**src/rtl/sram_ctrl_if.sv**
```systemverilog
// Request/response bus between a requester and sram_ctrl.
// master = requester side, slave = controller side.
interface sram_ctrl_if #(
    parameter int ADDR_W = 8,
    parameter int DATA_W = 8
);
    logic              req_valid;
    logic              req_ready;
    logic              req_we;
    logic [ADDR_W-1:0] req_addr;
    logic [DATA_W-1:0] req_wdata;
    logic              rsp_valid;
    logic              rsp_we;
    logic [DATA_W-1:0] rsp_rdata;
    logic              rsp_err;

    modport master (
        output req_valid, req_we, req_addr, req_wdata,
        input  req_ready, rsp_valid, rsp_we, rsp_rdata, rsp_err
    );

    modport slave (
        input  req_valid, req_we, req_addr, req_wdata,
        output req_ready, rsp_valid, rsp_we, rsp_rdata, rsp_err
    );
endinterface

```
**src/rtl/sram_ctrl.sv**
```systemverilog
// Single-request sequencer for an asynchronous SRAM macro; all SRAM strobes registered.
// Optional write read-back verify: define SRAM_CTRL_WRVERIFY_EN.
//
// state    | meaning
// ---------+---------------------------------------------------------
// IDLE     | cs low, req_ready high, waiting for a request
// W_SETUP  | cs high, addr/din settling before the write pulse
// W_PULSE  | wr high for WR_PULSE cycles
// W_HOLD   | wr low, addr/din held; responds (or starts read-back)
// R_SETUP  | cs high, rd still high
// R_STROBE | rd low for RD_WAIT cycles; dout captured on the last edge
// R_DONE   | rd high, response pulse
module sram_ctrl #(
    parameter int ADDR_W   = 8,
    parameter int DATA_W   = 8,
    parameter int WR_PULSE = 2,
    parameter int RD_WAIT  = 2
) (
    input  logic              clk,
    input  logic              rst_n,
    sram_ctrl_if.slave        bus,
    output logic              sram_cs,
    output logic              sram_wr,
    output logic              sram_rd,
    output logic [ADDR_W-1:0] sram_addr,
    output logic [DATA_W-1:0] sram_din,
    input  logic [DATA_W-1:0] sram_dout
);

    localparam int MAX_WAIT = (WR_PULSE > RD_WAIT) ? WR_PULSE : RD_WAIT;
    localparam int CNT_W    = (MAX_WAIT > 1) ? $clog2(MAX_WAIT) : 1;
    localparam logic [CNT_W-1:0] WR_LOAD = CNT_W'(WR_PULSE - 1);
    localparam logic [CNT_W-1:0] RD_LOAD = CNT_W'(RD_WAIT - 1);
    localparam logic [CNT_W-1:0] CNT_ONE = CNT_W'(1);

    typedef enum logic [2:0] {
        IDLE, W_SETUP, W_PULSE, W_HOLD, R_SETUP, R_STROBE, R_DONE
    } state_t;

    state_t            state;
    logic [CNT_W-1:0]  cnt;
    logic              we_q;
    logic              rsp_valid_q;
    logic              rsp_we_q;
    logic [DATA_W-1:0] rsp_rdata_q;
`ifdef SRAM_CTRL_WRVERIFY_EN
    logic              err_q;
`endif

    assign bus.req_ready = (state == IDLE);
    assign bus.rsp_valid = rsp_valid_q;
    assign bus.rsp_we    = rsp_we_q;
    assign bus.rsp_rdata = rsp_rdata_q;
`ifdef SRAM_CTRL_WRVERIFY_EN
    assign bus.rsp_err   = err_q;
`else
    assign bus.rsp_err   = 1'b0;
`endif

    always_ff @(posedge clk) begin
        if (!rst_n) begin
            state       <= IDLE;
            cnt         <= '0;
            we_q        <= 1'b0;
            sram_cs     <= 1'b0;
            sram_wr     <= 1'b0;
            sram_rd     <= 1'b1;
            sram_addr   <= '0;
            sram_din    <= '0;
            rsp_valid_q <= 1'b0;
            rsp_we_q    <= 1'b0;
            rsp_rdata_q <= '0;
`ifdef SRAM_CTRL_WRVERIFY_EN
            err_q       <= 1'b0;
`endif
        end else begin
            case (state)
                IDLE: begin
                    if (bus.req_valid) begin
                        // sram_addr/sram_din double as the request register
                        sram_addr <= bus.req_addr;
                        sram_din  <= bus.req_wdata;
                        we_q      <= bus.req_we;
                        sram_cs   <= 1'b1;
                        cnt       <= '0;
                        state     <= bus.req_we ? W_SETUP : R_SETUP;
                    end
                end
                W_SETUP: begin
                    sram_wr <= 1'b1;
                    cnt     <= WR_LOAD;
                    state   <= W_PULSE;
                end
                W_PULSE: begin
                    if (cnt == '0) begin
                        sram_wr <= 1'b0;
                        state   <= W_HOLD;
`ifndef SRAM_CTRL_WRVERIFY_EN
                        rsp_valid_q <= 1'b1;
                        rsp_we_q    <= 1'b1;
`endif
                    end else begin
                        cnt <= cnt - CNT_ONE;
                    end
                end
                W_HOLD: begin
                    cnt <= '0;
`ifdef SRAM_CTRL_WRVERIFY_EN
                    state <= R_SETUP;
`else
                    rsp_valid_q <= 1'b0;
                    sram_cs     <= 1'b0;
                    state       <= IDLE;
`endif
                end
                R_SETUP: begin
                    sram_rd <= 1'b0;
                    cnt     <= RD_LOAD;
                    state   <= R_STROBE;
                end
                R_STROBE: begin
                    if (cnt == '0) begin
                        sram_rd     <= 1'b1;
                        rsp_rdata_q <= sram_dout;
                        rsp_valid_q <= 1'b1;
                        rsp_we_q    <= we_q;
`ifdef SRAM_CTRL_WRVERIFY_EN
                        err_q       <= we_q && (sram_dout != sram_din);
`endif
                        state       <= R_DONE;
                    end else begin
                        cnt <= cnt - CNT_ONE;
                    end
                end
                R_DONE: begin
                    rsp_valid_q <= 1'b0;
`ifdef SRAM_CTRL_WRVERIFY_EN
                    err_q       <= 1'b0;
`endif
                    sram_cs     <= 1'b0;
                    cnt         <= '0;
                    state       <= IDLE;
                end
                default: begin
                    sram_cs <= 1'b0;
                    sram_wr <= 1'b0;
                    sram_rd <= 1'b1;
                    state   <= IDLE;
                end
            endcase
        end
    end

endmodule
```
**src/flat_wrapper.sv**
```systemverilog
// flat-port wrapper written by rule: the top's interface ports become plain ports
module sram_ctrl_flat 
#(
    parameter int ADDR_W   = 8,
    parameter int DATA_W   = 8,
    parameter int WR_PULSE = 2,
    parameter int RD_WAIT  = 2
)
  (clk, rst_n, sram_cs, sram_wr, sram_rd, sram_addr, sram_din, sram_dout, bus_req_valid, bus_req_we, bus_req_addr, bus_req_wdata, bus_req_ready, bus_rsp_valid, bus_rsp_we, bus_rsp_rdata, bus_rsp_err);
  sram_ctrl_if #(.ADDR_W(ADDR_W), .DATA_W(DATA_W)) bus_i ();
  input  logic clk;
  input  logic rst_n;
  output logic sram_cs;
  output logic sram_wr;
  output logic sram_rd;
  output logic [ADDR_W-1:0] sram_addr;
  output logic [DATA_W-1:0] sram_din;
  input  logic [DATA_W-1:0] sram_dout;
  input wire logic [$bits(bus_i.req_valid)-1:0] bus_req_valid;
  input wire logic [$bits(bus_i.req_we)-1:0] bus_req_we;
  input wire logic [$bits(bus_i.req_addr)-1:0] bus_req_addr;
  input wire logic [$bits(bus_i.req_wdata)-1:0] bus_req_wdata;
  output wire logic [$bits(bus_i.req_ready)-1:0] bus_req_ready;
  output wire logic [$bits(bus_i.rsp_valid)-1:0] bus_rsp_valid;
  output wire logic [$bits(bus_i.rsp_we)-1:0] bus_rsp_we;
  output wire logic [$bits(bus_i.rsp_rdata)-1:0] bus_rsp_rdata;
  output wire logic [$bits(bus_i.rsp_err)-1:0] bus_rsp_err;
  assign bus_i.req_valid = bus_req_valid;
  assign bus_i.req_we = bus_req_we;
  assign bus_i.req_addr = bus_req_addr;
  assign bus_i.req_wdata = bus_req_wdata;
  assign bus_req_ready = bus_i.req_ready;
  assign bus_rsp_valid = bus_i.rsp_valid;
  assign bus_rsp_we = bus_i.rsp_we;
  assign bus_rsp_rdata = bus_i.rsp_rdata;
  assign bus_rsp_err = bus_i.rsp_err;
  sram_ctrl #(.ADDR_W(ADDR_W), .DATA_W(DATA_W), .WR_PULSE(WR_PULSE), .RD_WAIT(RD_WAIT)) u_core (.clk(clk), .rst_n(rst_n), .bus(bus_i), .sram_cs(sram_cs), .sram_wr(sram_wr), .sram_rd(sram_rd), .sram_addr(sram_addr), .sram_din(sram_din), .sram_dout(sram_dout));
endmodule
```
**config.mk**
```make
export PLATFORM = ihp-sg13g2
export DESIGN_NAME = sram_ctrl_flat
export DESIGN_NICKNAME = d
export VERILOG_FILES = /design/src/rtl/sram_ctrl_if.sv /design/src/rtl/sram_ctrl.sv /design/src/flat_wrapper.sv
export SDC_FILE = /design/constraint.sdc
export NUM_CORES = 1
export LEC_CHECK = 0
export BUFFER_PORTS_ARGS = -buffer_cell sg13g2_buf_2
export CAP_MARGIN = 20
export CELL_PAD_IN_SITES_DETAIL_PLACEMENT = 1
export CELL_PAD_IN_SITES_GLOBAL_PLACEMENT = 2
export CORE_MARGIN = 20
export CORE_UTILIZATION = 35
export CTS_CLUSTER_SIZE = 5
export DETAILED_ROUTE_END_ITERATION = 16
export GPL_ROUTABILITY_DRIVEN = 0
export GPL_TIMING_DRIVEN = 0
export PLACE_DENSITY_LB_ADDON = 0.3
export SETUP_SLACK_MARGIN = 0.4
export SYNTH_ARGS = -nofsm -noshare
export SYNTH_HDL_FRONTEND = slang
export SYNTH_SLANG_ARGS = --single-unit
```
**constraint.sdc**
```tcl
create_clock -name clk -period 1.6 [get_ports clk]
set_input_delay 0.32 -clock clk [delete_from_list [all_inputs] [get_ports clk]]
set_output_delay 0.32 -clock clk [all_outputs]
set_load 0.02 [all_outputs]
```
**ihp-sg13g2_excerpts/config.mk**
```make
# Some lines of ihp-sg13g2/config.mk
# A value set with ?= is a default, which the design's own settings replace.
export DONT_USE_CELLS += \
sg13g2_lgcp_1 \
sg13g2_sighold \
sg13g2_slgcp_1 \
sg13g2_dfrbp_2
export IO_PLACER_V ?= Metal2
export IO_PLACER_H ?= Metal3
export MIN_ROUTING_LAYER    ?= Metal2
export MAX_ROUTING_LAYER    ?= Metal5
```
**ihp-sg13g2_excerpts/tech.lef**
```lef
# Some lines of ihp-sg13g2/lef/sg13g2_tech.lef
LAYER Metal1
  TYPE ROUTING ;
  DIRECTION HORIZONTAL ;
  PITCH 0.42 ;
  WIDTH 0.16 ;
END Metal1
LAYER Metal2
  TYPE ROUTING ;
  DIRECTION VERTICAL ;
  PITCH 0.48 ;
  WIDTH 0.20 ;
END Metal2
LAYER Metal3
  TYPE ROUTING ;
  DIRECTION HORIZONTAL ;
  PITCH 0.42 ;
  WIDTH 0.20 ;
END Metal3
LAYER Metal4
  TYPE ROUTING ;
  DIRECTION VERTICAL ;
  PITCH 0.48 ;
  WIDTH 0.20 ;
END Metal4
LAYER Metal5
  TYPE ROUTING ;
  DIRECTION HORIZONTAL ;
  PITCH 0.42 ;
  WIDTH 0.20 ;
END Metal5
# Some lines of ihp-sg13g2/lef/sg13g2_stdcell.lef
SITE CoreSite
  CLASS CORE ;
  SIZE 0.48 BY 3.78 ;
END CoreSite
```
**ihp-sg13g2_excerpts/setRC.tcl**
```tcl
# Some lines of ihp-sg13g2/setRC.tcl
# Resistance in kohm and capacitance in pF, per um of wire. Final timing uses extracted values instead.
set_layer_rc -layer Metal2 -resistance 2.53519E-03 -capacitance 1.69121E-04
set_layer_rc -layer Metal3 -resistance 1.54329E-03 -capacitance 1.82832E-04
set_layer_rc -layer Metal4 -resistance 6.31424E-04 -capacitance 1.66454E-04
set_layer_rc -layer Metal5 -resistance 6.84051E-04 -capacitance 8.57431E-05
set_wire_rc -signal -resistance 2.07259E-03 -capacitance 1.73072E-04
set_wire_rc -clock -resistance 2.48603E-03 -capacitance 1.44812E-04
```
**ihp-sg13g2_excerpts/cells.lib**
```liberty
/* Parts of the Liberty data used for synthesis and timing (excerpt, values as in the source).
   Cells: for some kinds of gate, the type with the most instances after synthesis. It also covers
   part of the worst setup path after layout. Some of that path's arcs have their delay table, with
   only the index points near the path's slews and loads. Everything else is left out. */
/* ihp-sg13g2/lib/sg13g2_stdcell_typ_1p20V_25C.lib */
library (sg13g2_stdcell_typ_1p20V_25C) {
  delay_model : table_lookup;
  capacitive_load_unit (1,pf);
  leakage_power_unit : "1pW";
  time_unit : "1ns";
  voltage_unit : "1V";
  input_threshold_pct_fall : 50;
  input_threshold_pct_rise : 50;
  nom_temperature : 25;
  nom_voltage : 1.2;
  output_threshold_pct_fall : 50;
  output_threshold_pct_rise : 50;
  slew_lower_threshold_pct_fall : 20;
  slew_lower_threshold_pct_rise : 20;
  slew_upper_threshold_pct_fall : 80;
  slew_upper_threshold_pct_rise : 80;
  operating_conditions (sg13g2_stdcell_typ_1p20V_25C) {
    process : 1;
    temperature : 25;
    voltage : 1.2;
  }
  lu_table_template (TIMING_DELAY_7x7ds1) {
    variable_1 : input_net_transition;
    variable_2 : total_output_net_capacitance;
  }
  cell (sg13g2_a21oi_1) {
    area : 9.072;
    cell_leakage_power : 114.477;
    pin (Y) {
      direction : "output";
      function : "!((A1*A2)+B1)";
    }
    pin (A1) {
      direction : "input";
      capacitance : 0.00301392;
    }
    pin (A2) {
      direction : "input";
      capacitance : 0.00304949;
    }
    pin (B1) {
      direction : "input";
      capacitance : 0.00287829;
    }
  }
  cell (sg13g2_and2_1) {
    area : 9.072;
    cell_leakage_power : 137.61;
    pin (X) {
      direction : "output";
      function : "(A*B)";
    }
    pin (A) {
      direction : "input";
      capacitance : 0.00254256;
    }
    pin (B) {
      direction : "input";
      capacitance : 0.00253612;
    }
  }
  cell (sg13g2_buf_8) {
    area : 23.5872;
    pin (X) {
      direction : "output";
      function : "A";
      timing () {
        related_pin : "A";
        timing_sense : positive_unate;
        timing_type : combinational;
        cell_rise (TIMING_DELAY_7x7ds1) {
          index_1 ("0.0186, 0.0966");
          index_2 ("0.001, 0.1872, 0.312");
          values ( \
            "0.0558704, 0.128711, 0.172578", \
            "0.0936785, 0.167695, 0.211413" \
          );
        }
        cell_fall (TIMING_DELAY_7x7ds1) {
          index_1 ("0.0186, 0.0966");
          index_2 ("0.001, 0.1872");
          values ( \
            "0.0630408, 0.128584", \
            "0.100198, 0.166951" \
          );
        }
      }
    }
    pin (A) {
      direction : "input";
      capacitance : 0.00856578;
    }
  }
  cell (sg13g2_dfrbpq_1) {
    area : 48.9888;
    cell_leakage_power : 510.516;
    pin (Q) {
      direction : "output";
      function : "IQ";
    }
    pin (CLK) {
      direction : "input";
      capacitance : 0.00276968;
    }
    pin (D) {
      direction : "input";
      capacitance : 0.00141962;
    }
    pin (RESET_B) {
      direction : "input";
      capacitance : 0.00508666;
    }
    ff (IQ,IQN) {
      clear : "RESET_B'";
      clocked_on : "CLK";
      next_state : "D";
    }
  }
  cell (sg13g2_dfrbpq_2) {
    area : 50.8032;
    pin (Q) {
      direction : "output";
      function : "IQ";
      timing () {
        related_pin : "CLK";
        timing_sense : non_unate;
        timing_type : rising_edge;
        cell_fall (TIMING_DELAY_7x7ds1) {
          index_1 ("0.0186, 0.0966, 0.174");
          index_2 ("0.001, 0.0468");
          values ( \
            "0.166796, 0.229169", \
            "0.204373, 0.266674", \
            "0.229688, 0.291984" \
          );
        }
      }
    }
    pin (CLK) {
      direction : "input";
      capacitance : 0.00277906;
    }
    pin (D) {
      direction : "input";
      capacitance : 0.00142328;
    }
    pin (RESET_B) {
      direction : "input";
      capacitance : 0.00513072;
    }
    ff (IQ,IQN) {
      clear : "RESET_B'";
      clocked_on : "CLK";
      next_state : "D";
    }
  }
  cell (sg13g2_nor2_2) {
    area : 10.8864;
    pin (Y) {
      direction : "output";
      function : "!(A+B)";
      timing () {
        related_pin : "A";
        timing_sense : negative_unate;
        timing_type : combinational;
        cell_rise (TIMING_DELAY_7x7ds1) {
          index_1 ("0.0186, 0.0966, 0.174");
          index_2 ("0.001, 0.0234");
          values ( \
            "0.0393946, 0.106203", \
            "0.0627281, 0.136898", \
            "0.0745904, 0.16073" \
          );
        }
      }
    }
    pin (A) {
      direction : "input";
      capacitance : 0.00580332;
    }
    pin (B) {
      direction : "input";
      capacitance : 0.00560432;
    }
  }
  cell (sg13g2_o21ai_1) {
    area : 9.072;
    cell_leakage_power : 126.64;
    pin (Y) {
      direction : "output";
      function : "!((A1+A2)*B1)";
    }
    pin (A1) {
      direction : "input";
      capacitance : 0.00337155;
    }
    pin (A2) {
      direction : "input";
      capacitance : 0.0033406;
    }
    pin (B1) {
      direction : "input";
      capacitance : 0.00320963;
    }
  }
}
```
# The excerpt's cells in the synthesized netlist
# synth_cells_by_type
cell	n	total_area_um2
dfrbpq_1	34	1665.6
o21ai_1	28	254.0
a21oi_1	21	190.5
and2_1	20	181.4
buf_8	1	23.6
nor2_2	1	10.9
types not in the excerpt (18)	80	781.9
total	185	3108.0

# Slew, load and delay along the final worst setup path
# With extracted wires. A load is pins plus wire; the timer also models wire resistance, so a delay can differ from the table's value at that load.
# layout_launch
path_type	reg2out
launch_clock_arrival_ns	0.2254
# layout_arcs
cell	arc	edge_in_out	wire_delay_in_ns	input_transition_ns	fanout	load_cap_pF	cell_delay_ns
dfrbpq_2	CLK->Q	rise->fall	0.0000	0.0397	2	0.0151	0.1960
buf_8	A->X	fall->fall	0.0003	0.0361	2	0.0207	0.0783
buf_16	A->X	fall->fall	0.0002	0.0236	3	0.0278	0.0702
buf_16	A->X	fall->fall	0.0004	0.0212	3	0.0296	0.0694
buf_16	A->X	fall->fall	0.0005	0.0214	4	0.0242	0.0685
nor2_2	A->Y	fall->rise	0.0005	0.0205	1	0.0098	0.0661
buf_8	A->X	rise->rise	0.0001	0.0622	1	0.0255	0.0865
# layout_capture
arrival_time_ns	0.8631
t_required_ns	1.2800
path_slack_ns	0.4169

==> results.md <==
- Detailed routing inserted a total of between 1500 and 2000 vias.
- Once the floorplan was initialized, standard cells occupied 36.6% of the core.
- The number of nets in the layout is between 300 and 400.
- The clock reaches the later pin of the worst-skew pair after approximately 230 ps.
- Measured in cells, the most critical reg-to-reg path has a length of 6.
- The first detailed-routing pass ran for 4 iterations.
- The register bit total from synthesis is 34.
- 0 antenna diodes ended up in the layout.
- The hold path startpoint is bus_req_wdata[0].
- The tree built by TritonCTS fans out to 34 sinks.
- The type of the setup path with the least slack is flop to primary output.
- The final critical-path share of the clock period is 73.9%.
- The number of global-route vias before repair is roughly 1700.
- The flow ran to the end, and the final reports show no timing, DRC or antenna violations.
- The predominant post-synthesis flop cell is sg13g2_dfrbpq_1.
- The total negative setup slack is 0 ps.
- The die width is around 130 um.
- The per-instance average area after synthesis is around 17 um2.
- The final layout contains routed wiring with a total length of around 7500 um.
- Row generation in the floorplan step produced 24 rows.
- In this run, post-CTS hold repair placed 0 buffers.
- In this run the critical register-to-register path is captured at u_core.bus.rsp_rdata[7].
- By count the netlist is led by sg13g2_dfrbpq_1 (34), sg13g2_o21ai_1 (28), sg13g2_a21oi_1 (21).
- Yosys instantiated no cell more often than sg13g2_dfrbpq_1.
- The main combinational cell family by area after synthesis is simple AND/OR/NAND/NOR gates.
- The kind of start point of the critical path is a flop.
- VDD sags by at most about 5800 uV.
- Dividing the detail-routed via count by the number of cells gives 5.12.
- The clock transition time at the flip-flop clock pins of the worst setup and hold paths is ~40 ps.
- Dividing the detail-routed wire length by the instance count gives 24.1 um.
- CTS placed an instance of sg13g2_buf_4 at the clock tree root.
- In this run the remaining antenna-violating nets after routing total 0.
- The maximum number of buffers from clock root to sink is 2.
- The cell taking the most area after synthesis is sg13g2_dfrbpq_1.
- The die covers ~18000 um2.
- The total global routing overflow is 0.
- The critical path arrival is 860 ps.
- Relative to the synthesized area, the layout overhead comes to 39.2%.
- The class of the tightest hold or removal check is input pin to flop.
- The number of remaining DRC errors is 0.
- The slew at the pin with the worst max-slew slack is between 200 and 250 ps.
- The fraction of synthesized area in multiplexers is 5.25%.
- The worst hold path passes through 3 cells.
- The max-fanout violation count is 0.
- Entering global routing, the biggest net connects 9 pins.
- The CTS tree is done.
- Measured along the y axis, the die boundary spans 134 um.
- After synthesis, flip-flops and latches occupy a little over half of the total area.
- The worst register-to-register path has a setup slack of 450 ps.
- The count of pins over their slew limit is 0.
- The worst path needs 1180 ps of the cycle, external delays included.
- The number of port buffers is 57.
- After synthesis the cells add up to 3110 um2.
- In the post-synthesis netlist, the biggest area contributors are sg13g2_dfrbpq_1 (54%), sg13g2_o21ai_1 (8.2%), sg13g2_a21oi_1 (6.1%).
- The first global-routing pass estimated between 10000 and 15000 um of wire.
- The required time at the endpoint of the critical path is 1280 ps.
- The global router's overall resource usage is under 10%.
- The leakage power of the design is ~250 nW.
- Across the run, the number of max-cap violations was 0.
- The combined flip-flop and latch cell area is approximately 1700 um2.
- Setup repair after global routing could not meet its margin everywhere.
- In this run the count of I/O pins placed on the die edge is 59.
- The Metal4 wire length is slightly below 80 um.
- The number of buffers created by CTS is 9.
- The total power is ~2.3 mW.
- The initial antenna violation count is 0.
- The hold slack is around 260 ps.
- The post-route netlist has around a quarter of its cells at a drive strength greater than 1.
- The area taken by multi-input logic gates is about 1300 um2.
- In this run, distinct cell masters in the synthesized netlist total 24.
- The kind of end point of the critical path is a primary output.
- The worst hold path terminates at u_core.sram_din[0].
- For this run, the top clock speed supported by timing is between 0.8 and 0.9 GHz.
- Of the total synthesized cell area, the portion taken by AND, OR, NAND and NOR gates is 18.5%.
- The total area inside the core boundary comes to roughly 8500 um2.
- The synthesized-area fraction occupied by ao, oa, aoi and oai cells is between 15 and 20%.
- The worst slew slack as a fraction of its limit is approximately nine tenths.
- The tap cell count is 0.
- Of the total synthesized cell area, the portion taken by XOR and XNOR cells is 0%.
- The count of synthesis-stage warnings from yosys is 1.
- Clock skew on the completed layout was measured at between 3 and 4 ps.
- The total half-perimeter wirelength after legalization and detailed placement is around 5700 um.
- The wire length the detailed router placed on Metal2 is approximately 4300 um.
- The final-report setup violation count is 0.
- Dividing total power by cell area gives a power density of ~530 nW/um2.
- The share of the synthesized area in the top cell type is between 50% and 60%.
- The number of H-tree levels is 3.
- The detailed router's first-iteration violation count is 76.
- In this run the critical register-to-register path is launched from u_core.state[1].
- The total count of hold-check failures in the final report was 0.
- In this run the worst path has a maximum fanout of 4.
- The number of instances in the synthesized netlist is between 150 and 200.
- The routed length on Metal3 is approximately 3100 um.
- The final-layout fill cell count is ~610.
-- how the worst max path moves through the flow --
| stage | startpoint | to | slack, ps | cells past startpoint |
|---|---|---|---|---|
| floorplan | u_core.state[2] | bus_req_ready | 680 | 3 |
| global placement | bus_req_valid | u_core.sram_din[0] | 460 | 6 |
| detailed placement | bus_req_valid | u_core.sram_din[1] | 190 | 8 |
| CTS | u_core.state[1] | bus_req_ready | 380 | 6 |
| global route | u_core.state[1] | bus_req_ready | 360 | 6 |
| finish | u_core.state[1] | bus_req_ready | 420 | 6 |
-- sequential cells by signal, summed over array words and instances, names as in the netlist --
register / cells
u_core.bus.rsp_we: 1
u_core.sram_rd: 1
u_core.sram_cs: 1
u_core.bus.rsp_rdata: 8
u_core.sram_din: 8
u_core.state: 3
u_core.bus.rsp_valid: 1
u_core.cnt: 1
u_core.sram_wr: 1
u_core.sram_addr: 8
u_core.we_q: 1
-- what timing repair did --
action,CTS,global route
setup buffers,1,5
endpoints found under the setup margin,1,9
pin swaps,1,1
resized for setup,12,4
cloned,0,0
-- placed cells by master (no fill, tap or decap) --
cell	instances
sg13g2_buf_2	62
sg13g2_buf_8	2
sg13g2_nand2b_1	6
sg13g2_buf_1	30
sg13g2_buf_4	9
sg13g2_inv_1	9
sg13g2_nor3_1	1
sg13g2_and2_1	20
sg13g2_tielo	1
sg13g2_nand2_1	3
sg13g2_nand3_1	18
sg13g2_a21oi_1	21
sg13g2_o21ai_1	28
sg13g2_a22oi_1	3
sg13g2_and3_1	1
sg13g2_dfrbpq_1	33
sg13g2_mux2_1	9
sg13g2_nor2_2	2
sg13g2_nor2b_1	3
sg13g2_nand3b_1	2
sg13g2_nor2_1	6
sg13g2_or2_1	2
sg13g2_a221oi_1	2
sg13g2_buf_16	3
sg13g2_tiehi	34
sg13g2_dfrbpq_2	1
sg13g2_a21o_1	1
-- metrics by stage --
step                util [%]  std cells  area [um2]  worst slack, ps
global placement        45.5        275        3860              463
floorplan                  -        218        3350              679
global route            50.9        312        4330              357
detailed placement      46.9        291        3980              186
finish                  50.9        312        4330              417
CTS                     49.7        307        4220              382
-- area by class of cell --
type                    instances  area share, %
clock inverters                 6          0.755
tie cells                      35           5.87
repair buffers                 79           17.8
clock buffers                   9           3.02
inverters                       3          0.378
multi-input cells             128           29.2
plain buffers                  18           4.45
flip-flops and latches         34           38.5
-- per-layer routing --
metal / up-vias / track usage (%) / part of all wire, %
Metal4: 0 / 0 / 1.0
Metal2: 696 / 15.8 / 58
Metal1: 880 / - / -
Metal3: 20 / 8.50 / 41
Metal5: - / 0 / 0
-- critical path, stage by stage, from the launching register on --
cell             delay [ps]
sg13g2_dfrbpq_2         200
sg13g2_buf_8             80
sg13g2_buf_16            70
sg13g2_buf_16            70
sg13g2_buf_16            70
sg13g2_nor2_2            70
sg13g2_buf_8             90
-- logic make-up after synthesis --
logic type	count (synthesis)
AOI/OAI and AO/OA	55
and+or+nand+nor	64
muxes	9
other	2
buffers and inverters	21
DFF	34
-- power by group --
group          internal [mW]  switching [mW]  total (mW)
sequential              1.27          0.0325        1.31
combinational          0.250           0.299       0.548
clock                  0.217           0.214       0.431
(Power assumes the default switching activity.)
